$ cat config.mk
export PLATFORM = ihp-sg13g2
export DESIGN_NAME = telemetry_frame_scheduler
export DESIGN_NICKNAME = d
export VERILOG_FILES = /design/src/rtl/telemetry_frame_scheduler_pkg.sv /design/src/rtl/telemetry_frame_scheduler_frame_byte_mux.sv /design/src/rtl/telemetry_frame_scheduler.sv
export SDC_FILE = /design/constraint.sdc
export NUM_CORES = 1
export LEC_CHECK = 0
export BUFFER_PORTS_ARGS = -buffer_cell sg13g2_buf_2
export CORE_MARGIN = 25
export CORE_UTILIZATION = 44
export DETAILED_ROUTE_END_ITERATION = 6
export PLACE_DENSITY_LB_ADDON = 0.1
export SETUP_SLACK_MARGIN = 0.5
export SYNTH_ARGS = -nofsm -noshare
export SYNTH_HDL_FRONTEND = slang
export SYNTH_SLANG_ARGS = --single-unit
$ cat constraint.sdc
create_clock -name clk -period 2.7 [get_ports clk]
set_input_delay 0.27 -clock clk [delete_from_list [all_inputs] [get_ports clk]]
set_output_delay 0.27 -clock clk [all_outputs]
set_load 0.03 [all_outputs]
$ cat src/rtl/telemetry_frame_scheduler_pkg.sv
`default_nettype none
// ============================================================================
// Module      : mppc_pkg
// Description : Shared types and constants for the telemetry frame scheduler.
// Revision    : 1.0 - initial release
// ============================================================================
package mppc_pkg;

    typedef enum logic [2:0] {
        IDLE    = 3'd0,
        SNAP    = 3'd1,
        LOAD    = 3'd2,
        WAIT_HI = 3'd3,
        WAIT_LO = 3'd4
    } state_t;

    localparam logic [7:0] SYNC0 = 8'hA5;
    localparam logic [7:0] SYNC1 = 8'h5A;

    // Two sync bytes, sequence number and checksum around the counter payload.
    function automatic int frame_len(input int num_ch);
        return 2 * num_ch + 4;
    endfunction

endpackage
`default_nettype wire

$ cat src/rtl/telemetry_frame_scheduler_frame_byte_mux.sv
`default_nettype none
// ============================================================================
// Module      : frame_byte_mux
// Description : Selects the frame byte at a given index from header, sequence
//               number, snapshot payload and running checksum.
// Revision    : 1.0 - initial release
// ============================================================================
module frame_byte_mux
    import mppc_pkg::*;
#(
    parameter int NUM_CH = 8,
    parameter int CNT_W  = 16,
    parameter int IDX_W  = 5
) (
    input  logic [IDX_W-1:0]        i_idx,
    input  logic [7:0]              i_seq_num,
    input  logic [NUM_CH*CNT_W-1:0] i_snapshot,
    input  logic [7:0]              i_checksum,
    output logic [7:0]              o_byte
);

    localparam int c_frame_len = frame_len(NUM_CH);

    logic [7:0] w_frame [2**IDX_W];

    // Table covers the full index range so unused slots read as zero.
    for (genvar gi = 0; gi < 2**IDX_W; gi++) begin : g_byte
        if (gi == 0) begin : g_sync0
            assign w_frame[gi] = SYNC0;
        end else if (gi == 1) begin : g_sync1
            assign w_frame[gi] = SYNC1;
        end else if (gi == 2) begin : g_seq
            assign w_frame[gi] = i_seq_num;
        end else if (gi < c_frame_len - 1) begin : g_payload
            assign w_frame[gi] = i_snapshot[(gi-3)*8 +: 8];
        end else if (gi == c_frame_len - 1) begin : g_csum
            assign w_frame[gi] = i_checksum;
        end else begin : g_unused
            assign w_frame[gi] = 8'h00;
        end
    end

    assign o_byte = w_frame[i_idx];

endmodule
`default_nettype wire

$ cat src/rtl/telemetry_frame_scheduler.sv
`default_nettype none
// ============================================================================
// Module      : telemetry_frame_scheduler
// Description : Periodically snapshots the event counters and streams one
//               framed, checksummed packet through the shared uart_tx.
// Revision    : 1.0 - initial release
// ============================================================================
module telemetry_frame_scheduler
    import mppc_pkg::*;
#(
    parameter int PERIOD = 500000,
    parameter int NUM_CH = 8,
    parameter int CNT_W  = 16
) (
    input  logic                    clk,
    input  logic                    reset,
    input  logic [NUM_CH*CNT_W-1:0] counts_in,
    input  logic                    force_frame,
    input  logic                    tx_busy,
    output logic                    tx_send,
    output logic [7:0]              tx_data,
    output logic                    cnt_clear,
    output logic                    frame_active,
    output logic [7:0]              seq_num,
    output logic                    overrun
);

    localparam int c_frame_len = frame_len(NUM_CH);
    localparam int c_idx_w     = $clog2(c_frame_len);
    localparam int c_tmr_w     = $clog2(PERIOD);
    localparam logic [c_idx_w-1:0] c_last_idx  = c_idx_w'(c_frame_len - 1);
    localparam logic [c_idx_w-1:0] c_first_sum = c_idx_w'(2);
    localparam logic [c_tmr_w-1:0] c_tmr_max   = c_tmr_w'(PERIOD - 1);

    state_t                    r_state;
    logic [c_tmr_w-1:0]        r_timer;
    logic                      r_pending;
    logic                      r_overrun;
    logic [c_idx_w-1:0]        r_idx;
    logic [NUM_CH*CNT_W-1:0]   r_snapshot;
    logic [7:0]                r_checksum;
    logic                      r_tx_send;
    logic [7:0]                r_tx_data;
    logic                      r_cnt_clear;
    logic                      r_frame_active;
    logic [7:0]                r_seq_num;

    logic                      w_tick;
    logic                      w_trigger;
    logic                      w_last;
    logic                      w_in_sum;
    logic [7:0]                w_byte;

    assign w_tick    = (r_timer == c_tmr_max);
    assign w_trigger = w_tick | force_frame;
    assign w_last    = (r_idx == c_last_idx);
    assign w_in_sum  = (r_idx >= c_first_sum) && (r_idx < c_last_idx);

    frame_byte_mux #(
        .NUM_CH (NUM_CH),
        .CNT_W  (CNT_W),
        .IDX_W  (c_idx_w)
    ) u_byte_mux (
        .i_idx      (r_idx),
        .i_seq_num  (r_seq_num),
        .i_snapshot (r_snapshot),
        .i_checksum (r_checksum),
        .o_byte     (w_byte)
    );

    always_ff @(posedge clk) begin
        if (reset || w_tick) begin
            r_timer <= '0;
        end else begin
            r_timer <= r_timer + c_tmr_w'(1);
        end
    end

    always_ff @(posedge clk) begin
        if (reset) begin
            r_state        <= IDLE;
            r_pending      <= 1'b0;
            r_overrun      <= 1'b0;
            r_idx          <= '0;
            r_snapshot     <= '0;
            r_checksum     <= '0;
            r_tx_send      <= 1'b0;
            r_tx_data      <= '0;
            r_cnt_clear    <= 1'b0;
            r_frame_active <= 1'b0;
            r_seq_num      <= 8'hFF;
        end else begin
            r_tx_send   <= 1'b0;
            r_cnt_clear <= 1'b0;

            // One-deep request queue; a second request while one waits is lost.
            if (w_trigger && r_pending) begin
                r_overrun <= 1'b1;
            end else if (w_trigger && (r_state != IDLE)) begin
                r_pending <= 1'b1;
            end

            case (r_state)
                IDLE: begin
                    if (w_trigger || r_pending) begin
                        r_state        <= SNAP;
                        r_frame_active <= 1'b1;
                    end
                end
                SNAP: begin
                    r_snapshot  <= counts_in;
                    r_cnt_clear <= 1'b1;
                    r_seq_num   <= r_seq_num + 8'd1;
                    r_pending   <= w_trigger && !r_pending;
                    r_checksum  <= '0;
                    r_idx       <= '0;
                    r_state     <= LOAD;
                end
                LOAD: begin
                    if (!tx_busy) begin
                        r_tx_send <= 1'b1;
                        r_tx_data <= w_byte;
                        if (w_in_sum) begin
                            r_checksum <= r_checksum + w_byte;
                        end
                        r_state <= WAIT_HI;
                    end
                end
                WAIT_HI: begin
                    if (tx_busy) begin
                        r_state <= WAIT_LO;
                    end
                end
                WAIT_LO: begin
                    if (!tx_busy) begin
                        if (w_last) begin
                            r_state        <= IDLE;
                            r_frame_active <= 1'b0;
                        end else begin
                            r_idx   <= r_idx + c_idx_w'(1);
                            r_state <= LOAD;
                        end
                    end
                end
                default: r_state <= IDLE;
            endcase
        end
    end

    assign tx_send      = r_tx_send;
    assign tx_data      = r_tx_data;
    assign cnt_clear    = r_cnt_clear;
    assign frame_active = r_frame_active;
    assign seq_num      = r_seq_num;
    assign overrun      = r_overrun;

endmodule
`default_nettype wire

$ cat ihp-sg13g2_excerpts/config.mk
# Excerpt of ihp-sg13g2/config.mk
# A value set with ?= is a default, which the design's own settings replace.
export DONT_USE_CELLS += \
sg13g2_lgcp_1 \
sg13g2_sighold \
sg13g2_slgcp_1 \
sg13g2_dfrbp_2
export CORE_MARGIN ?= 17.5
export PLACE_DENSITY ?= 0.65
export MIN_ROUTING_LAYER    ?= Metal2
export MAX_ROUTING_LAYER    ?= Metal5
$ cat ihp-sg13g2_excerpts/tech.lef
# Excerpt of ihp-sg13g2/lef/sg13g2_tech.lef
LAYER Metal1
  TYPE ROUTING ;
  DIRECTION HORIZONTAL ;
  PITCH 0.42 ;
  WIDTH 0.16 ;
END Metal1
LAYER Metal2
  TYPE ROUTING ;
  DIRECTION VERTICAL ;
  PITCH 0.48 ;
  WIDTH 0.20 ;
END Metal2
LAYER Metal3
  TYPE ROUTING ;
  DIRECTION HORIZONTAL ;
  PITCH 0.42 ;
  WIDTH 0.20 ;
END Metal3
LAYER Metal4
  TYPE ROUTING ;
  DIRECTION VERTICAL ;
  PITCH 0.48 ;
  WIDTH 0.20 ;
END Metal4
LAYER Metal5
  TYPE ROUTING ;
  DIRECTION HORIZONTAL ;
  PITCH 0.42 ;
  WIDTH 0.20 ;
END Metal5
# Excerpt of ihp-sg13g2/lef/sg13g2_stdcell.lef
SITE CoreSite
  CLASS CORE ;
  SIZE 0.48 BY 3.78 ;
END CoreSite
$ cat ihp-sg13g2_excerpts/setRC.tcl
# Excerpt of ihp-sg13g2/setRC.tcl
# Resistance in kohm and capacitance in pF, per um of wire. Final timing uses extracted values instead.
set_layer_rc -layer Metal2 -resistance 2.53519E-03 -capacitance 1.69121E-04
set_layer_rc -layer Metal3 -resistance 1.54329E-03 -capacitance 1.82832E-04
set_layer_rc -layer Metal4 -resistance 6.31424E-04 -capacitance 1.66454E-04
set_layer_rc -layer Metal5 -resistance 6.84051E-04 -capacitance 8.57431E-05
set_wire_rc -signal -resistance 2.07259E-03 -capacitance 1.73072E-04
set_wire_rc -clock -resistance 2.48603E-03 -capacitance 1.44812E-04
$ cat ihp-sg13g2_excerpts/cells.lib
/* Excerpt of the cell library that the flow read, with its values unchanged. Cells: for some kinds
   of gate, the type with the most instances after synthesis (run 1). It also covers part of the
   worst setup path after synthesis (run 1). Delay tables are given for some arcs of that path.
   Everything else is left out. */
/* ihp-sg13g2/lib/sg13g2_stdcell_typ_1p20V_25C.lib */
library (sg13g2_stdcell_typ_1p20V_25C) {
  delay_model : table_lookup;
  capacitive_load_unit (1,pf);
  leakage_power_unit : "1pW";
  time_unit : "1ns";
  voltage_unit : "1V";
  nom_temperature : 25;
  nom_voltage : 1.2;
  operating_conditions (sg13g2_stdcell_typ_1p20V_25C) {
    process : 1;
    temperature : 25;
    voltage : 1.2;
  }
  lu_table_template (TIMING_DELAY_7x7ds1) {
    variable_1 : input_net_transition;
    variable_2 : total_output_net_capacitance;
  }
  cell (sg13g2_a21oi_1) {
    area : 9.072;
    cell_leakage_power : 114.477;
    pin (Y) {
      direction : "output";
      function : "!((A1*A2)+B1)";
      max_capacitance : 0.3;
    }
    pin (A1) {
      direction : "input";
      capacitance : 0.00301392;
    }
    pin (A2) {
      direction : "input";
      capacitance : 0.00304949;
    }
    pin (B1) {
      direction : "input";
      capacitance : 0.00287829;
    }
  }
  cell (sg13g2_and3_2) {
    area : 12.7008;
    pin (X) {
      direction : "output";
      function : "(A*B*C)";
      max_capacitance : 0.6;
      timing () {
        related_pin : "C";
        timing_sense : positive_unate;
        timing_type : combinational;
        cell_fall (TIMING_DELAY_7x7ds1) {
          index_1 ("0.0186, 0.0966, 0.174, 0.3294, 0.6408, 1.263, 2.5074");
          index_2 ("0.001, 0.0468, 0.078, 0.1296, 0.216, 0.36, 0.6");
          values ( \
            "0.0819688, 0.148998, 0.184927, 0.243064, 0.339469, 0.499753, 0.766533", \
            "0.122864, 0.19063, 0.226637, 0.284784, 0.381292, 0.541547, 0.808265", \
            "0.15307, 0.222733, 0.258793, 0.317015, 0.413461, 0.573783, 0.840788", \
            "0.198512, 0.272088, 0.308413, 0.366562, 0.463003, 0.623016, 0.889708", \
            "0.263073, 0.345346, 0.38269, 0.440549, 0.536703, 0.696768, 0.96304", \
            "0.345412, 0.442281, 0.481184, 0.540064, 0.636602, 0.796243, 1.06186", \
            "0.447722, 0.565987, 0.609062, 0.670571, 0.765826, 0.92591, 1.19032" \
          );
        }
      }
    }
    pin (A) {
      direction : "input";
      capacitance : 0.00255446;
    }
    pin (B) {
      direction : "input";
      capacitance : 0.00252396;
    }
    pin (C) {
      direction : "input";
      capacitance : 0.00252784;
    }
  }
  cell (sg13g2_buf_1) {
    area : 7.2576;
    cell_leakage_power : 110.317;
    pin (X) {
      direction : "output";
      function : "A";
      max_capacitance : 0.3;
    }
    pin (A) {
      direction : "input";
      capacitance : 0.00226339;
    }
  }
  cell (sg13g2_dfrbpq_1) {
    area : 48.9888;
    cell_leakage_power : 510.516;
    pin (Q) {
      direction : "output";
      function : "IQ";
      max_capacitance : 0.3;
    }
    pin (CLK) {
      direction : "input";
      capacitance : 0.00276968;
    }
    pin (D) {
      direction : "input";
      capacitance : 0.00141962;
    }
    pin (RESET_B) {
      direction : "input";
      capacitance : 0.00508666;
    }
    ff (IQ,IQN) {
      clear : "RESET_B'";
      clocked_on : "CLK";
      next_state : "D";
    }
  }
  cell (sg13g2_nand2_1) {
    area : 7.2576;
    cell_leakage_power : 81.2456;
    pin (Y) {
      direction : "output";
      function : "!(A*B)";
      max_capacitance : 0.3;
    }
    pin (A) {
      direction : "input";
      capacitance : 0.00288593;
    }
    pin (B) {
      direction : "input";
      capacitance : 0.00297812;
    }
  }
  cell (sg13g2_nor2_1) {
    area : 7.2576;
    cell_leakage_power : 82.9235;
    pin (Y) {
      direction : "output";
      function : "!(A+B)";
      max_capacitance : 0.3;
    }
    pin (A) {
      direction : "input";
      capacitance : 0.00304068;
    }
    pin (B) {
      direction : "input";
      capacitance : 0.00291906;
    }
  }
  cell (sg13g2_nor3_2) {
    area : 16.3296;
    pin (Y) {
      direction : "output";
      function : "!(A+B+C)";
      max_capacitance : 0.6;
      timing () {
        related_pin : "A";
        timing_sense : negative_unate;
        timing_type : combinational;
        cell_rise (TIMING_DELAY_7x7ds1) {
          index_1 ("0.0186, 0.0966, 0.174, 0.3294, 0.6408, 1.263, 2.5074");
          index_2 ("0.001, 0.0468, 0.078, 0.1296, 0.216, 0.36, 0.6");
          values ( \
            "0.0698204, 0.274513, 0.411829, 0.638429, 1.01783, 1.65016, 2.70379", \
            "0.0948904, 0.301871, 0.439684, 0.66699, 1.04692, 1.67923, 2.73304", \
            "0.109775, 0.323608, 0.461461, 0.688967, 1.06903, 1.70201, 2.75691", \
            "0.128533, 0.362803, 0.502901, 0.731004, 1.11134, 1.74478, 2.79978", \
            "0.149125, 0.428172, 0.57874, 0.814054, 1.19694, 1.83053, 2.88534", \
            "0.168562, 0.527175, 0.698296, 0.957682, 1.35908, 2.00138, 3.05584", \
            "0.199321, 0.666973, 0.881741, 1.18385, 1.63132, 2.31513, 3.39595" \
          );
        }
      }
    }
    pin (A) {
      direction : "input";
      capacitance : 0.00575969;
    }
    pin (B) {
      direction : "input";
      capacitance : 0.0057518;
    }
    pin (C) {
      direction : "input";
      capacitance : 0.00557185;
    }
  }
}
Use of the excerpt's cells after synthesis (run 1)
{"lib_cell": "nand2_1", "count": 289, "area_um2": 2097.4}
{"lib_cell": "dfrbpq_1", "count": 184, "area_um2": 9013.9}
{"lib_cell": "a21oi_1", "count": 152, "area_um2": 1378.9}
{"lib_cell": "nor2_1", "count": 69, "area_um2": 500.8}
{"lib_cell": "buf_1", "count": 66, "area_um2": 479.0}
{"lib_cell": "nor3_2", "count": 1, "area_um2": 16.3}
{"lib_cell": "and3_2", "count": 1, "area_um2": 12.7}
{"lib_cell": "other types (29)", "count": 287, "area_um2": 4078.0}
{"lib_cell": "all cells", "count": 1049, "area_um2": 17577.2}

Worst setup path after synthesis (run 1), arc by arc
OpenSTA, ideal clock, no wires.
{"block": "synth_launch", "path_type": "register to register", "launch_clock_arrival_ns": 0.0000}
{"lib_cell": "dfrbpq_1", "pins": "CLK to Q", "edges": "rise to rise", "input_slew_ns": 0.0000, "fanout": 3, "output_load_pF": 0.0275, "arc_delay_ns": 0.2239}
{"lib_cell": "buf_16", "pins": "A to X", "edges": "rise to rise", "input_slew_ns": 0.1197, "fanout": 10, "output_load_pF": 0.0373, "arc_delay_ns": 0.1082}
{"lib_cell": "mux2_1", "pins": "S to X", "edges": "rise to fall", "input_slew_ns": 0.0279, "fanout": 1, "output_load_pF": 0.0027, "arc_delay_ns": 0.1477}
{"lib_cell": "mux4_1", "pins": "A1 to X", "edges": "fall to fall", "input_slew_ns": 0.0346, "fanout": 1, "output_load_pF": 0.0025, "arc_delay_ns": 0.1733}
{"lib_cell": "and3_2", "pins": "C to X", "edges": "fall to fall", "input_slew_ns": 0.0369, "fanout": 2, "output_load_pF": 0.0091, "arc_delay_ns": 0.1035}
{"lib_cell": "nor2_2", "pins": "A to Y", "edges": "fall to rise", "input_slew_ns": 0.0318, "fanout": 5, "output_load_pF": 0.0205, "arc_delay_ns": 0.1025}
{"lib_cell": "a21oi_2", "pins": "A2 to Y", "edges": "rise to fall", "input_slew_ns": 0.1070, "fanout": 3, "output_load_pF": 0.0090, "arc_delay_ns": 0.0902}
{"lib_cell": "o21ai_1", "pins": "A1 to Y", "edges": "fall to rise", "input_slew_ns": 0.0546, "fanout": 3, "output_load_pF": 0.0089, "arc_delay_ns": 0.1357}
{"lib_cell": "a22oi_1", "pins": "A1 to Y", "edges": "rise to fall", "input_slew_ns": 0.1257, "fanout": 1, "output_load_pF": 0.0058, "arc_delay_ns": 0.1079}
{"lib_cell": "nor3_2", "pins": "A to Y", "edges": "fall to rise", "input_slew_ns": 0.0769, "fanout": 3, "output_load_pF": 0.0137, "arc_delay_ns": 0.1457}
{"lib_cell": "xnor2_1", "pins": "B to Y", "edges": "rise to rise", "input_slew_ns": 0.1248, "fanout": 1, "output_load_pF": 0.0051, "arc_delay_ns": 0.1207}
{"lib_cell": "mux2_1", "pins": "S to X", "edges": "rise to fall", "input_slew_ns": 0.0883, "fanout": 1, "output_load_pF": 0.0025, "arc_delay_ns": 0.1728}
{"lib_cell": "or2_1", "pins": "A to X", "edges": "fall to fall", "input_slew_ns": 0.0342, "fanout": 1, "output_load_pF": 0.0014, "arc_delay_ns": 0.0998}
{"block": "synth_path_end", "arrival_ns": 1.7319, "required_time_ns": 2.5808, "slack_ns": 0.8489}

==> impl_results.rst, run 1 <==
.. list-table::
   :header-rows: 1

   * - Metric
     - Value
   * - Status
     - finished, violations left
   * - Failing checks
     - max-fanout violations
   * - Total number of yosys warnings
     - 1
   * - Arrival time of the worst setup path
     - 2.34 ns
   * - Level count of the clock H-tree
     - 5
   * - Total design power
     - just over 7 mW
   * - Number of unique standard cell types used by synthesis
     - 36
   * - Path class of the lowest-slack min-delay path
     - in2reg
   * - Antenna violation net count after detailed routing
     - 0
   * - Unrepaired setup endpoints after global routing
     - yes
   * - Total instance count after detailed placement
     - 1398
   * - Slowest cell delay on critical path
     - around 0.23 ns
   * - Half-perimeter wire length of the detailed placement result
     - between 30 and 40 mm
   * - Max-slew violation count
     - 0
   * - Final weighted congestion in routability-driven placement
     - between 0.5 and 0.6
   * - Endpoint type of the worst setup path
     - flop
   * - FP Rows
     - 52
   * - Worst Hold Slack
     - 0.0611 ns
   * - Syn_area_per_cell
     - 16.8 um^2
   * - Starting density of the core
     - 44.9%
   * - Syn Std Cell Area
     - 17600 um^2
   * - Source-to-sink clock delay at the later pin of the worst-skew pair
     - approximately 0.38 ns
   * - Seq cells post-synth
     - between 150 and 200
   * - Total length of routed Metal4 wires
     - 1.23 mm
   * - Maximum number of pins on one net before global-route repair
     - 17
   * - Share of cells above drive strength 1
     - approximately 15%
   * - Fmax
     - 482 MHz
   * - Synthesized netlist cell count
     - 1049
   * - Routed via count
     - ~8000
   * - Drt wl/cell
     - ~26 um
   * - Number of buffers inserted during clock tree synthesis
     - 49
   * - Nets
     - 1583
   * - Sum of negative setup slack
     - 0 ns
   * - Setup violations, final
     - 0
   * - Via count of the first global-routing pass
     - ~8500
   * - Setup CP Type
     - reg2reg
   * - Type of element launching the critical path
     - flop
   * - Finished Layout Cells
     - roughly 1500
   * - Fin crit share
     - 76.9%
   * - Area enclosed by the die boundary
     - 62400 um^2
   * - Overall routed net length
     - 38.2 mm
   * - Number of max-fanout violations in the final report
     - 1
   * - Worst path most repeated cell
     - sg13g2_mux2_1
   * - Worst path required time
     - approximately 3 ns
   * - Port Buffers
     - 151
   * - Clock tree from TritonCTS
     - done
   * - Die Y
     - 250 um
   * - Io pins
     - 152
   * - Final worst clock skew
     - ~0.0095 ns
   * - Clock Tree Root
     - sg13g2_buf_8
   * - Wire length on Metal2
     - 19.0 mm
   * - First-pass GRT wire length
     - roughly 58 mm
   * - Relative slew slack
     - ~86%
   * - Post-layout minimum cycle time
     - approximately 2.1 ns
   * - Clock tree buffer depth
     - 3
   * - Share of the yosys chip area belonging to registers
     - roughly 50%
   * - Detail Route Metal3 WL
     - 17.9 mm
   * - Total gr overflow
     - 0
   * - Number of sinks handled by clock tree synthesis
     - 184
   * - Number of buffers inserted by hold repair at cts
     - 0
   * - Number of tap cells added at floorplan
     - 0
   * - Clock-pin slew on the worst setup and hold paths
     - ~0.03 ns
   * - Area of the core
     - 39200 um^2
   * - Chip width
     - 250 um
   * - Cells traversed along the worst timing path
     - buf_2 > mux2_1 > mux4_1 > and3_2 > nor2_2 > a21oi_2 > o21ai_1 > a22oi_1 > nor3_2 > xnor2_1 > mux2_1 > or2_1
   * - Cell with the biggest individual delay on the critical path
     - sg13g2_dfrbpq_2
   * - Total DRC errors in the routed layout
     - 0
   * - Final Hold Vio Count
     - 0
   * - Initial antenna violation count
     - 0
   * - First-pass DRT Iterations
     - 5
   * - Worst slew pin tran
     - 0.346 ns
   * - Pwr per Cell Area
     - 334 nW/um^2
   * - Area delta synth->final
     - 23.8%
   * - Total routing usage reported by global routing
     - 8.13%
   * - Post-detailed-route via-to-cell ratio
     - 5.49
   * - Top flip-flop cell by instance count after synthesis
     - sg13g2_dfrbpq_1
   * - Reported leakage power
     - between 1000 and 1500 nW
   * - Antenna cell count
     - 0
   * - Number of violations reported at the end of detailed-routing iteration 0
     - 452
   * - Largest vdd supply drop
     - approximately 6.7 mV
   * - MaxCap Viol Count
     - 0
   * - Crit-path max FO
     - 8
## Yosys cell counts (2+ instances only)
master / count / area share, %
sg13g2_a21oi_1: 152 / 7.8
sg13g2_nand2_1: 289 / 12
sg13g2_a221oi_1: 2 / 0.17
sg13g2_mux4_1: 33 / 7.2
sg13g2_and2_1: 20 / 1.0
sg13g2_inv_1: 26 / 0.81
sg13g2_and4_1: 3 / 0.25
sg13g2_nor2b_1: 11 / 0.57
sg13g2_nor2_2: 2 / 0.12
sg13g2_nor3_1: 18 / 0.93
sg13g2_xnor2_1: 18 / 1.5
sg13g2_buf_16: 4 / 1.0
sg13g2_or2_1: 7 / 0.36
sg13g2_nand2b_1: 15 / 0.77
sg13g2_and3_1: 2 / 0.14
sg13g2_nand3_1: 20 / 1.0
sg13g2_a22oi_1: 20 / 1.2
sg13g2_a21o_1: 14 / 1.0
sg13g2_buf_8: 4 / 0.54
sg13g2_nor2_1: 69 / 2.8
sg13g2_nand4_1: 2 / 0.12
sg13g2_dfrbpq_1: 184 / 51
sg13g2_mux2_1: 9 / 0.93
sg13g2_xor2_1: 8 / 0.66
sg13g2_nand3b_1: 6 / 0.43
sg13g2_buf_2: 11 / 0.57
sg13g2_nor4_1: 3 / 0.19
sg13g2_o21ai_1: 22 / 1.1
sg13g2_buf_4: 3 / 0.25
sg13g2_buf_1: 66 / 2.7
## worst max-delay path: cells and delay by family (launching register included)
| kind | cells | cell delay [ns] |
|---|---|---|
| buf+inv | 1 | 0.13 |
| flops | 1 | 0.23 |
| mux | 3 | 0.56 |
| simple gates | 4 | 0.51 |
| compound gates | 3 | 0.38 |
| xor+xnor | 1 | 0.13 |
## cell usage in the layout (no fill, tap or decap)
cell type	instances
sg13g2_mux4_1	33
sg13g2_xnor2_1	18
sg13g2_buf_8	35
sg13g2_dfrbpq_1	181
sg13g2_nand3b_1	6
sg13g2_nand3_1	20
sg13g2_nor2b_2	1
sg13g2_nor2_1	69
sg13g2_a221oi_1	2
sg13g2_a21o_1	14
sg13g2_a21oi_1	152
sg13g2_nand2_1	289
sg13g2_or2_1	7
sg13g2_nor2_2	2
sg13g2_o21ai_1	22
sg13g2_a22oi_1	20
sg13g2_nor3_2	1
sg13g2_and3_1	2
sg13g2_buf_1	90
sg13g2_and4_1	3
sg13g2_buf_2	163
sg13g2_inv_1	34
sg13g2_xor2_1	8
sg13g2_nand2b_1	15
sg13g2_a21oi_2	1
sg13g2_and3_2	1
sg13g2_nand4_1	2
sg13g2_buf_4	1
sg13g2_nor2b_1	10
sg13g2_or3_1	1
sg13g2_or4_1	1
sg13g2_mux2_1	9
sg13g2_tiehi	184
sg13g2_and2_1	20
sg13g2_nor4_1	3
sg13g2_buf_16	16
sg13g2_nor3_1	18
sg13g2_dfrbpq_2	3
## final timing paths
| path | from | to | slack, ns | cells after the start |
|---|---|---|---|---|
| max | r_idx[3] | r_checksum[6] | 0.62 | 12 |
| min | counts_in[39] | r_snapshot[39] | 0.06 | 3 |
| max reg2reg | r_idx[3] | r_checksum[6] | 0.62 | 12 |
| min reg2reg | overrun | overrun | 0.29 | 2 |
## registers in the layout, summed over array words and instances (netlist names)
signal / flops
cnt_clear: 1
frame_active: 1
overrun: 1
r_checksum: 8
r_idx: 5
r_pending: 1
r_snapshot: 128
r_state: 3
r_timer: 19
seq_num: 8
tx_data: 8
tx_send: 1
## metal layers
layer	track usage (%)	up-vias	share of wire (%)
Metal1	-	4335	-
Metal2	18.6	3540	50
Metal3	13.9	123	47
Metal4	0.481	4	3.2
Metal5	0.0223	-	0.11
## layout make-up
type | count | area [um^2]
clock inverters | 8 | 43.5
fillers | 2204 | 17400
tie cells | 184 | 1340
repair buffers | 256 | 2190
clock buffers | 49 | 1500
inverters | 26 | 142
flip-flops and latches | 184 | 9020
multi-input cells | 750 | 7520
## report_power, final
| part | total [mW] | switching, mW | internal [mW] |
|---|---|---|---|
| clock network | 2.66 | 0.887 | 1.77 |
| logic | 0.595 | 0.358 | 0.237 |
| registers | 4.02 | 0.0890 | 3.94 |
| total | 7.28 | 1.33 | 5.94 |
## stage by stage
| stage | instance area [um^2] | setup slack, ns | utilization (%) |
|---|---|---|---|
| after floorplan | 18900 | 0.849 | - |
| after global placement | 20100 | 0.448 | 51.4 |
| after detailed placement | 20100 | 0.408 | 51.4 |
| after CTS | 21700 | 0.500 | 55.4 |
| after global routing | 21800 | 0.500 | 55.6 |
| final | 21800 | 0.625 | 55.6 |
## cells by family (layout without fill, tap and decap cells)
kind of cell | Yosys count | count (layout) | share of synthesized area (%)
AND/OR/NAND/NOR | 471 | 471 | 21.1
AO/OA/AOI/OAI | 211 | 211 | 11.5
flip-flops | 184 | 184 | 51.3
buffers and inverters | 114 | 339 | 5.91
multiplexers | 42 | 42 | 8.08
XOR/XNOR | 26 | 26 | 2.15
other | 1 | 184 | 0.0413
## what timing repair did
item / CTS / global route
endpoints found under the setup margin: 4 / 6
resized for setup: 2 / 13
setup buffers: 0 / 2
pin swaps: 0 / 2
No activity file was read; power rests on OpenSTA's default activity.
==> inputs of run 2 (changes only) <==
ABC_AREA = 1   (was default)
clock period = 1.9 ns   (was 2.7 ns; I/O delays follow)
==> run 2 against run 1 <==
The flow finishes with violations (max-fanout violations, negative setup slack). Routed wire length is 7.9% higher. Hold slack worse by 0.048 ns. Synthesized area is 5.8% lower. Sequential power is 67% higher. Global-route usage is 0.96 points higher. Critical endpoint is now tx_data[2]. Largest cell class unchanged. Largest power group unchanged.
==> impl_results.rst, run 2 <==
.. list-table::
   :header-rows: 1

   * - Metric
     - Value
   * - Status
     - finished, violations left
   * - Cell with the biggest individual delay on the critical path
     - sg13g2_dfrbpq_2
   * - Reported leakage power
     - 929 nW (-22%)
   * - Largest vdd supply drop
     - 11.0 mV (+64%)
   * - MaxCap Viol Count
     - 0 (unchanged)
   * - Clock Tree Root
     - sg13g2_buf_8
   * - Fmax
     - 504 MHz (+4.6%)
   * - Crit-path max FO
     - 6 (-2)
   * - Post-layout utilization of the core
     - 67.1% (+11 points)
   * - Initial antenna violation count
     - 0 (unchanged)
   * - Antenna cell count
     - 0 (unchanged)
   * - Clock tree buffer depth
     - 3 (unchanged)
   * - Worst path required time
     - 2.16 ns (-0.80 ns)
   * - Max-slew violation count
     - 0 (unchanged)
   * - Via count of the first global-routing pass
     - 9419 (+10%)
   * - Number of violations reported at the end of detailed-routing iteration 0
     - 455 (+0.66%)
   * - Share of cells above drive strength 1
     - 23.1% (+7.8 points)
   * - Cell area after layout
     - 24500 um^2 (+13%)
   * - Top flip-flop cell by instance count after synthesis
     - sg13g2_dfrbpq_1
   * - Maximum number of pins on one net before global-route repair
     - 17 (unchanged)
   * - Top cells by count, synth
     - sg13g2_nand2_1, sg13g2_dfrbpq_1, sg13g2_inv_1
   * - First-pass GRT wire length
     - 62.2 mm (+7.0%)
   * - Clock-pin slew on the worst setup and hold paths
     - 0.03 ns (about the same)
   * - Area share of the largest cell type after synthesis
     - 54.4% (+3.1 points)
   * - Syn Std Cell Area
     - 16600 um^2 (-5.8%)
   * - Area of the core
     - 36600 um^2 (-6.6%)
   * - Slowest cell delay on critical path
     - 0.26 ns (+0.03 ns)
   * - Pwr per Cell Area
     - 535 nW/um^2 (+60%)
   * - Half-perimeter wire length of the detailed placement result
     - 29.9 mm (-3.8%)
   * - Area enclosed by the die boundary
     - 59600 um^2 (-4.6%)
   * - Level count of the clock H-tree
     - 5 (unchanged)
   * - Arrival time of the worst setup path
     - 2.24 ns (-0.10 ns)
   * - Endpoint type of the worst setup path
     - flop
   * - Number of tap cells added at floorplan
     - 0 (unchanged)
   * - Overall routed net length
     - 41.2 mm (+7.9%)
   * - Most frequent cell after synthesis
     - sg13g2_nand2_1
   * - Routed via count
     - 8927 (+12%)
   * - Max FFs per register
     - 128 (unchanged)
   * - Area delta synth->final
     - 48.0%
   * - Antenna violation net count after detailed routing
     - 0 (unchanged)
   * - Setup CP Type
     - reg2reg
   * - Total routing usage reported by global routing
     - 9.09% (+0.96 points)
   * - Cell types occupying the most area after synthesis
     - sg13g2_dfrbpq_1, sg13g2_nand2_1, sg13g2_o21ai_1, sg13g2_inv_1, sg13g2_a21oi_1
   * - Total DRC errors in the routed layout
     - 0 (unchanged)
   * - Total gr overflow
     - 0 (unchanged)
   * - Unrepaired setup endpoints after global routing
     - yes
   * - FP Rows
     - 50 (-3.8%)
   * - Drt wl/cell
     - 23.3 um (-11%)
   * - Relative slew slack
     - 89.6% (+3.4 points)
   * - Register ranked first by flip-flop count
     - r_snapshot
   * - Nets
     - 1893 (+20%)
   * - Port Buffers
     - 151 (unchanged)
   * - Syn_area_per_cell
     - 15.1 um^2 (-10%)
   * - Io pins
     - 152 (unchanged)
   * - Synthesized netlist cell count
     - 1099 (+4.8%)
   * - Largest registers
     - r_snapshot x128, r_timer x19
   * - Final Hold Vio Count
     - 0 (unchanged)
   * - Post-detailed-route via-to-cell ratio
     - 5.05 (-8.0%)
   * - Share of the yosys chip area belonging to registers
     - 54.4% (+3.1 points)
   * - Final worst setup slack
     - -0.0835 ns (-0.708 ns)
   * - Die Y
     - 244 um (-2.3%)
   * - Chip width
     - 244 um (-2.3%)
   * - Path class of the lowest-slack min-delay path
     - in2reg
   * - Cell area after placement
     - 19700 um^2 (-2.1%)
   * - Setup violations, final
     - 2 (+2)
   * - Number of buffers inserted during clock tree synthesis
     - 49 (unchanged)
   * - Total design power
     - 13.1 mW (+80%)
   * - Worst slew pin tran
     - 0.260 ns (-0.0858 ns)
   * - Total number of yosys warnings
     - 1 (unchanged)
   * - Number of sinks handled by clock tree synthesis
     - 184 (unchanged)
   * - Post-layout minimum cycle time
     - 1.98 ns (-0.0918 ns)
   * - Worst path most repeated cell
     - sg13g2_buf_2
   * - Leading cell type in the layout, fill and taps excluded
     - sg13g2_buf_2
   * - Final weighted congestion in routability-driven placement
     - 0.544 (+3.6%)
   * - Source-to-sink clock delay at the later pin of the worst-skew pair
     - 0.39 ns (about the same)
   * - Final worst clock skew
     - 0.0233 ns (+0.0139 ns)
   * - Number of max-fanout violations in the final report
     - 1 (unchanged)
   * - First-pass DRT Iterations
     - 4 (-1)
   * - Number of unique standard cell types used by synthesis
     - 33 (-8.3%)
   * - Type of element launching the critical path
     - flop
   * - Failing checks
     - max-fanout violations, negative setup slack
   * - Cell type with the highest aggregate area in the netlist
     - sg13g2_dfrbpq_1
   * - Fin crit share
     - 104% (+28 points)
   * - Starting density of the core
     - 45.3% (+0.42 points)
   * - Clock tree from TritonCTS
     - done
   * - Seq cells post-synth
     - 184 (unchanged)
   * - Top library cells by usage in the layout, fill and taps aside
     - sg13g2_buf_2, sg13g2_nand2_1, sg13g2_tiehi, sg13g2_dfrbpq_1, sg13g2_inv_1
   * - Cells traversed along the worst timing path
     - inv_16 > nor2_2 > buf_2 > buf_8 > a22oi_1 > nand3_1 > a21oi_1 > nand2b_2 > nand2_2 > buf_1 > buf_1 > buf_1 > buf_1 > buf_1 > buf_2 > buf_2 > buf_2 > buf_2 > buf_2 > buf_2 > inv_2 > a21oi_2
run 2: area by class of cell:
class	instances	area (um^2)
Fill cell	1812	12000
Sequential cell	184	9020
Multi-Input combinational cell	672	6210
Timing Repair Buffer	484	5310
Clock buffer	49	1500
Tie cell	184	1340
Inverter	186	1090
Clock inverter	8	43.5
run 2: cell families (layout without fill, tap and decap cells):
| logic type | count (synthesis) | count (layout) | share of synthesized area, % |
|---|---|---|---|
| simple gates | 399 | 399 | 19.6 |
| compound gates | 266 | 266 | 15.4 |
| buf+inv | 242 | 727 | 10.0 |
| flops | 184 | 184 | 54.4 |
| xor+xnor | 7 | 7 | 0.613 |
| other cells | 1 | 184 | 0.0438 |
run 2: where the power goes:
part / internal [mW] / switching, mW
combinational: 1.12 / 1.54
clock: 2.51 / 1.23
sequential: 6.36 / 0.358
run 2: critical path: cells and delay by family (launching register included):
kind                   cells  cell delay (ns)
AO/OA/AOI/OAI              3             0.22
buffers and inverters     15             1.01
flip-flops                 1             0.26
AND/OR/NAND/NOR            4             0.38
run 2: timing repair:
item / 4_1_cts / 5_1_grt
setup buffers: 75 / 26
hold buffers: 116 / 0
pin swaps: 22 / 32
endpoints found under the setup margin: 38 / 156
endpoints found under the hold margin: 116 / 0
resized for setup: 47 / 98
run 2: worst paths after layout:
path                       start         endpoint  slack [ns]  cells past startpoint
setup / recovery        r_idx[0]       tx_data[2]       -0.08                     22
hold / removal    counts_in[112]  r_snapshot[112]        0.01                      3
setup reg to reg        r_idx[0]       tx_data[2]       -0.08                     22
hold reg to reg          overrun          overrun        0.28                      2
run 2: stage by stage:
| step | worst slack [ns] | cells | TNS [ns] | hold WS [ns] |
|---|---|---|---|---|
| after floorplan | 0.200 | 1282 | 0 | 0.248 |
| after global placement | 0.0224 | 1493 | 0 | 0.255 |
| after detailed placement | -0.0190 | 1493 | -0.0190 | 0.261 |
| after CTS | 0.0138 | 1741 | 0 | 0.000934 |
| after global routing | -0.138 | 1767 | -0.414 | 0.00950 |
| final | -0.0835 | 1767 | -0.0836 | 0.0128 |
run 2: metal layers:
metal	GRT usage [%]	wire length, um
Metal5	0	2
Metal4	0	850
Metal3	15.4	18900
Metal2	21.6	21400
==> inputs of run 3 (changes only) <==
HOLD_SLACK_MARGIN = 0.1   (was default)
==> run 3 against run 2 <==
The run still ends with max-fanout violations, negative setup slack unresolved. Design area grew 1.0%. Critical path depth unchanged. Clock-buffer cell count is the same. Fmax barely moved. Critical path type unchanged. Critical endpoint unchanged. Highest routed layer is now Metal4.
==> impl_results.rst, run 3 (same netlist as run 2, synthesis figures left out) <==
.. list-table::
   :header-rows: 1

   * - Metric
     - Value
   * - Crit Reg-Reg Startpoint
     - r_idx[0]
   * - Max-slew violation count
     - 0 (unchanged)
   * - Cell area after placement
     - 19700 um^2 (unchanged)
   * - Register ranked first by flip-flop count
     - r_snapshot
   * - Clock tree from TritonCTS
     - done
   * - Half-perimeter wire length of the detailed placement result
     - 29.9 mm (unchanged)
   * - Area of the core
     - 36600 um^2 (unchanged)
   * - Routed via count
     - 8995 (+0.76%)
   * - Fin crit share
     - 104% (about the same)
   * - First-pass GRT wire length
     - 63.2 mm (+1.6%)
   * - Number of buffers inserted during clock tree synthesis
     - 49 (unchanged)
   * - Total buffers and inverters traversed by the critical path
     - 15 (unchanged)
   * - Io pins
     - 152 (unchanged)
   * - Total DRC errors in the routed layout
     - 0 (unchanged)
   * - Clock Tree Root
     - sg13g2_buf_8
   * - R2R cell count
     - 22 (unchanged)
   * - Maximum number of pins on one net before global-route repair
     - 17 (unchanged)
   * - Level count of the clock H-tree
     - 5 (unchanged)
   * - Area enclosed by the die boundary
     - 59600 um^2 (unchanged)
   * - Type of element launching the critical path
     - flop
   * - Source-to-sink clock delay at the later pin of the worst-skew pair
     - 0.39 ns (about the same)
   * - Fmax
     - 504 MHz (about the same)
   * - Arrival time of the worst setup path
     - 2.24 ns (about the same)
   * - Worst setup slack before clock tree synthesis
     - -0.0190 ns (unchanged)
   * - Number of max-fanout violations in the final report
     - 1 (unchanged)
   * - Share of cells above drive strength 1
     - 23.1% (-0.026 points)
   * - Cell area after layout
     - 24800 um^2 (+1.0%)
   * - Final weighted congestion in routability-driven placement
     - 0.544 (unchanged)
   * - Pwr per Cell Area
     - 531 nW/um^2 (-0.81%)
   * - Worst path most repeated cell
     - sg13g2_buf_2
   * - Cell depth of the worst hold path
     - 2 (-1)
   * - MaxCap Viol Count
     - 0 (unchanged)
   * - Setup slack on the worst flop-to-flop path
     - -0.08 ns (about the same)
   * - First-pass DRT Iterations
     - 4 (unchanged)
   * - Overall routed net length
     - 41.8 mm (+1.6%)
   * - Total gr overflow
     - 0 (unchanged)
   * - Port Buffers
     - 151 (unchanged)
   * - Setup violations, final
     - 1 (-1)
   * - Nets
     - 1908 (+0.79%)
   * - Status
     - finished, violations left
   * - Via count of the first global-routing pass
     - 9525 (+1.1%)
   * - Endpoint type of the worst setup path
     - flop
   * - Largest vdd supply drop
     - 11.0 mV (-0.16%)
   * - Total length of routed Metal4 wires
     - 903 um (+6.2%)
   * - Unrepaired setup endpoints after global routing
     - yes
   * - Clock tree buffer depth
     - 3 (unchanged)
   * - Capturing point of the worst reg2reg path
     - tx_data[2]
   * - Post-detailed-route via-to-cell ratio
     - 5.05 (about the same)
   * - Antenna violation net count after detailed routing
     - 0 (unchanged)
   * - Slowest cell delay on critical path
     - 0.26 ns (about the same)
   * - Chip width
     - 244 um (unchanged)
   * - Clock-pin slew on the worst setup and hold paths
     - 0.03 ns (about the same)
   * - Number of tap cells added at floorplan
     - 0 (unchanged)
   * - Final worst clock skew
     - 0.0253 ns (+0.00198 ns)
   * - Die Y
     - 244 um (unchanged)
   * - Final worst setup slack
     - -0.0831 ns (+0.000438 ns)
   * - Starting density of the core
     - 45.3% (unchanged)
   * - Leading cell type in the layout, fill and taps excluded
     - sg13g2_buf_2
   * - Cells traversed along the worst timing path
     - inv_16 > nor2_2 > buf_2 > buf_8 > a22oi_1 > nand3_1 > a21oi_1 > nand2b_2 > nand2_2 > buf_1 > buf_1 > buf_1 > buf_1 > buf_1 > buf_2 > buf_2 > buf_2 > buf_2 > buf_2 > buf_2 > inv_2 > a21oi_2
   * - Post-layout minimum cycle time
     - 1.98 ns (-0.000438 ns)
   * - Beginning of the critical path
     - r_idx[0]
   * - Antenna cell count
     - 0 (unchanged)
   * - Max FFs per register
     - 128 (unchanged)
   * - Relative slew slack
     - 89.7% (about the same)
   * - Cell with the biggest individual delay on the critical path
     - sg13g2_dfrbpq_2
   * - FP Rows
     - 50 (unchanged)
   * - Number of sinks handled by clock tree synthesis
     - 184 (unchanged)
   * - Path class of the lowest-slack min-delay path
     - reg2reg
   * - Setup CP Type
     - reg2reg
   * - Reported leakage power
     - 921 nW (-0.86%)
   * - Failing checks
     - max-fanout violations, negative setup slack
   * - Worst path required time
     - 2.16 ns (about the same)
   * - Area delta synth->final
     - 49.5%
   * - Number of violations reported at the end of detailed-routing iteration 0
     - 481 (+5.7%)
   * - Worst slew pin tran
     - 0.259 ns (-0.000923 ns)
   * - Endpoint with the worst hold slack
     - overrun
   * - Detail Route Metal3 WL
     - 19.1 mm (+1.1%)
   * - Crit-path max FO
     - 6 (unchanged)
   * - Wire length on Metal2
     - 21.8 mm (+1.8%)
   * - Drt wl/cell
     - 23.5 um (+0.72%)
   * - Initial antenna violation count
     - 0 (unchanged)
   * - Critical hold path startpoint
     - overrun
   * - Top library cells by usage in the layout, fill and taps aside
     - sg13g2_buf_2, sg13g2_nand2_1, sg13g2_tiehi, sg13g2_dfrbpq_1, sg13g2_inv_1
   * - Total routing usage reported by global routing
     - 9.25% (+0.16 points)
   * - Final Hold Vio Count
     - 0 (unchanged)
   * - Largest registers
     - r_snapshot x128, r_timer x19
   * - Kind of cell with the highest combined delay on the critical path
     - buffers and inverters
-- run 3: cell count changes in the layout (fill, tap and decap cells not counted) --
cell and delta:
sg13g2_dfrbpq_2 +1, sg13g2_nand2_1 -1, sg13g2_nand2_2 +1, sg13g2_buf_1 -1, sg13g2_dlygate4sd3_1 +15, sg13g2_dfrbpq_1 -1
sg13g2_buf_2 +1
-- run 3: stage by stage --
stage                     std cells  hold WS [ns]  utilization, %  power [mW]  TNS [ns]
final                          1782         0.283            67.8        13.1   -0.0831
after global placement         1493         0.255            53.9        8.95         0
after CTS                      1756         0.291            66.1        13.0         0
after floorplan                1282         0.248               -        8.03         0
after global routing           1782         0.293            67.8        13.7    -0.414
after detailed placement       1493         0.261            53.9        8.98   -0.0190
-- run 3: worst max path at each step --
stage | endpoint | depth (start not counted)
after floorplan | r_checksum[7] | 23
after global placement | r_checksum[7] | 21
after detailed placement | r_checksum[7] | 21
after CTS | r_checksum[7] | 21
after global routing | tx_data[2] | 22
final | tx_data[2] | 22
-- run 3: what timing repair did --
action	in CTS	in global routing
gates resized for setup	47	101
hold endpoints to repair	134	0
cloned	0	0
pin swaps	22	32
setup endpoints to repair	38	156
hold buffers	131	0
setup buffers	75	26
-- run 3: power by group --
group | internal, mW | total, mW | switching (mW)
registers | 6.36 | 6.71 | 0.357
clock network | 2.51 | 3.75 | 1.24
logic | 1.14 | 2.68 | 1.55
total | 10.0 | 13.1 | 3.14
-- run 3: metal layers --
layer	up-vias	track usage (%)	share of wire [%]
Metal1	4864	-	-
Metal4	0	0.0440	2.2
Metal2	3974	22.1	52
Metal3	157	15.5	46
Metal5	-	0	0
-- run 3: worst reg2reg max path, delay by kind of cell (launching register included) --
kind,cells,stage delay (ns)
AOI/OAI and AO/OA,3,0.22
buffers and inverters,15,1.01
and+or+nand+nor,4,0.37
DFF,1,0.26
-- run 3: cell type report --
type / instances / area, um^2
clock buffer: 49 / 1500
sequential: 184 / 9030
inverter: 186 / 1090
multi-input combinational: 672 / 6210
timing repair buffer: 499 / 5560
tie: 184 / 1340
fill: 1789 / 11800
clock inverter: 8 / 43.5
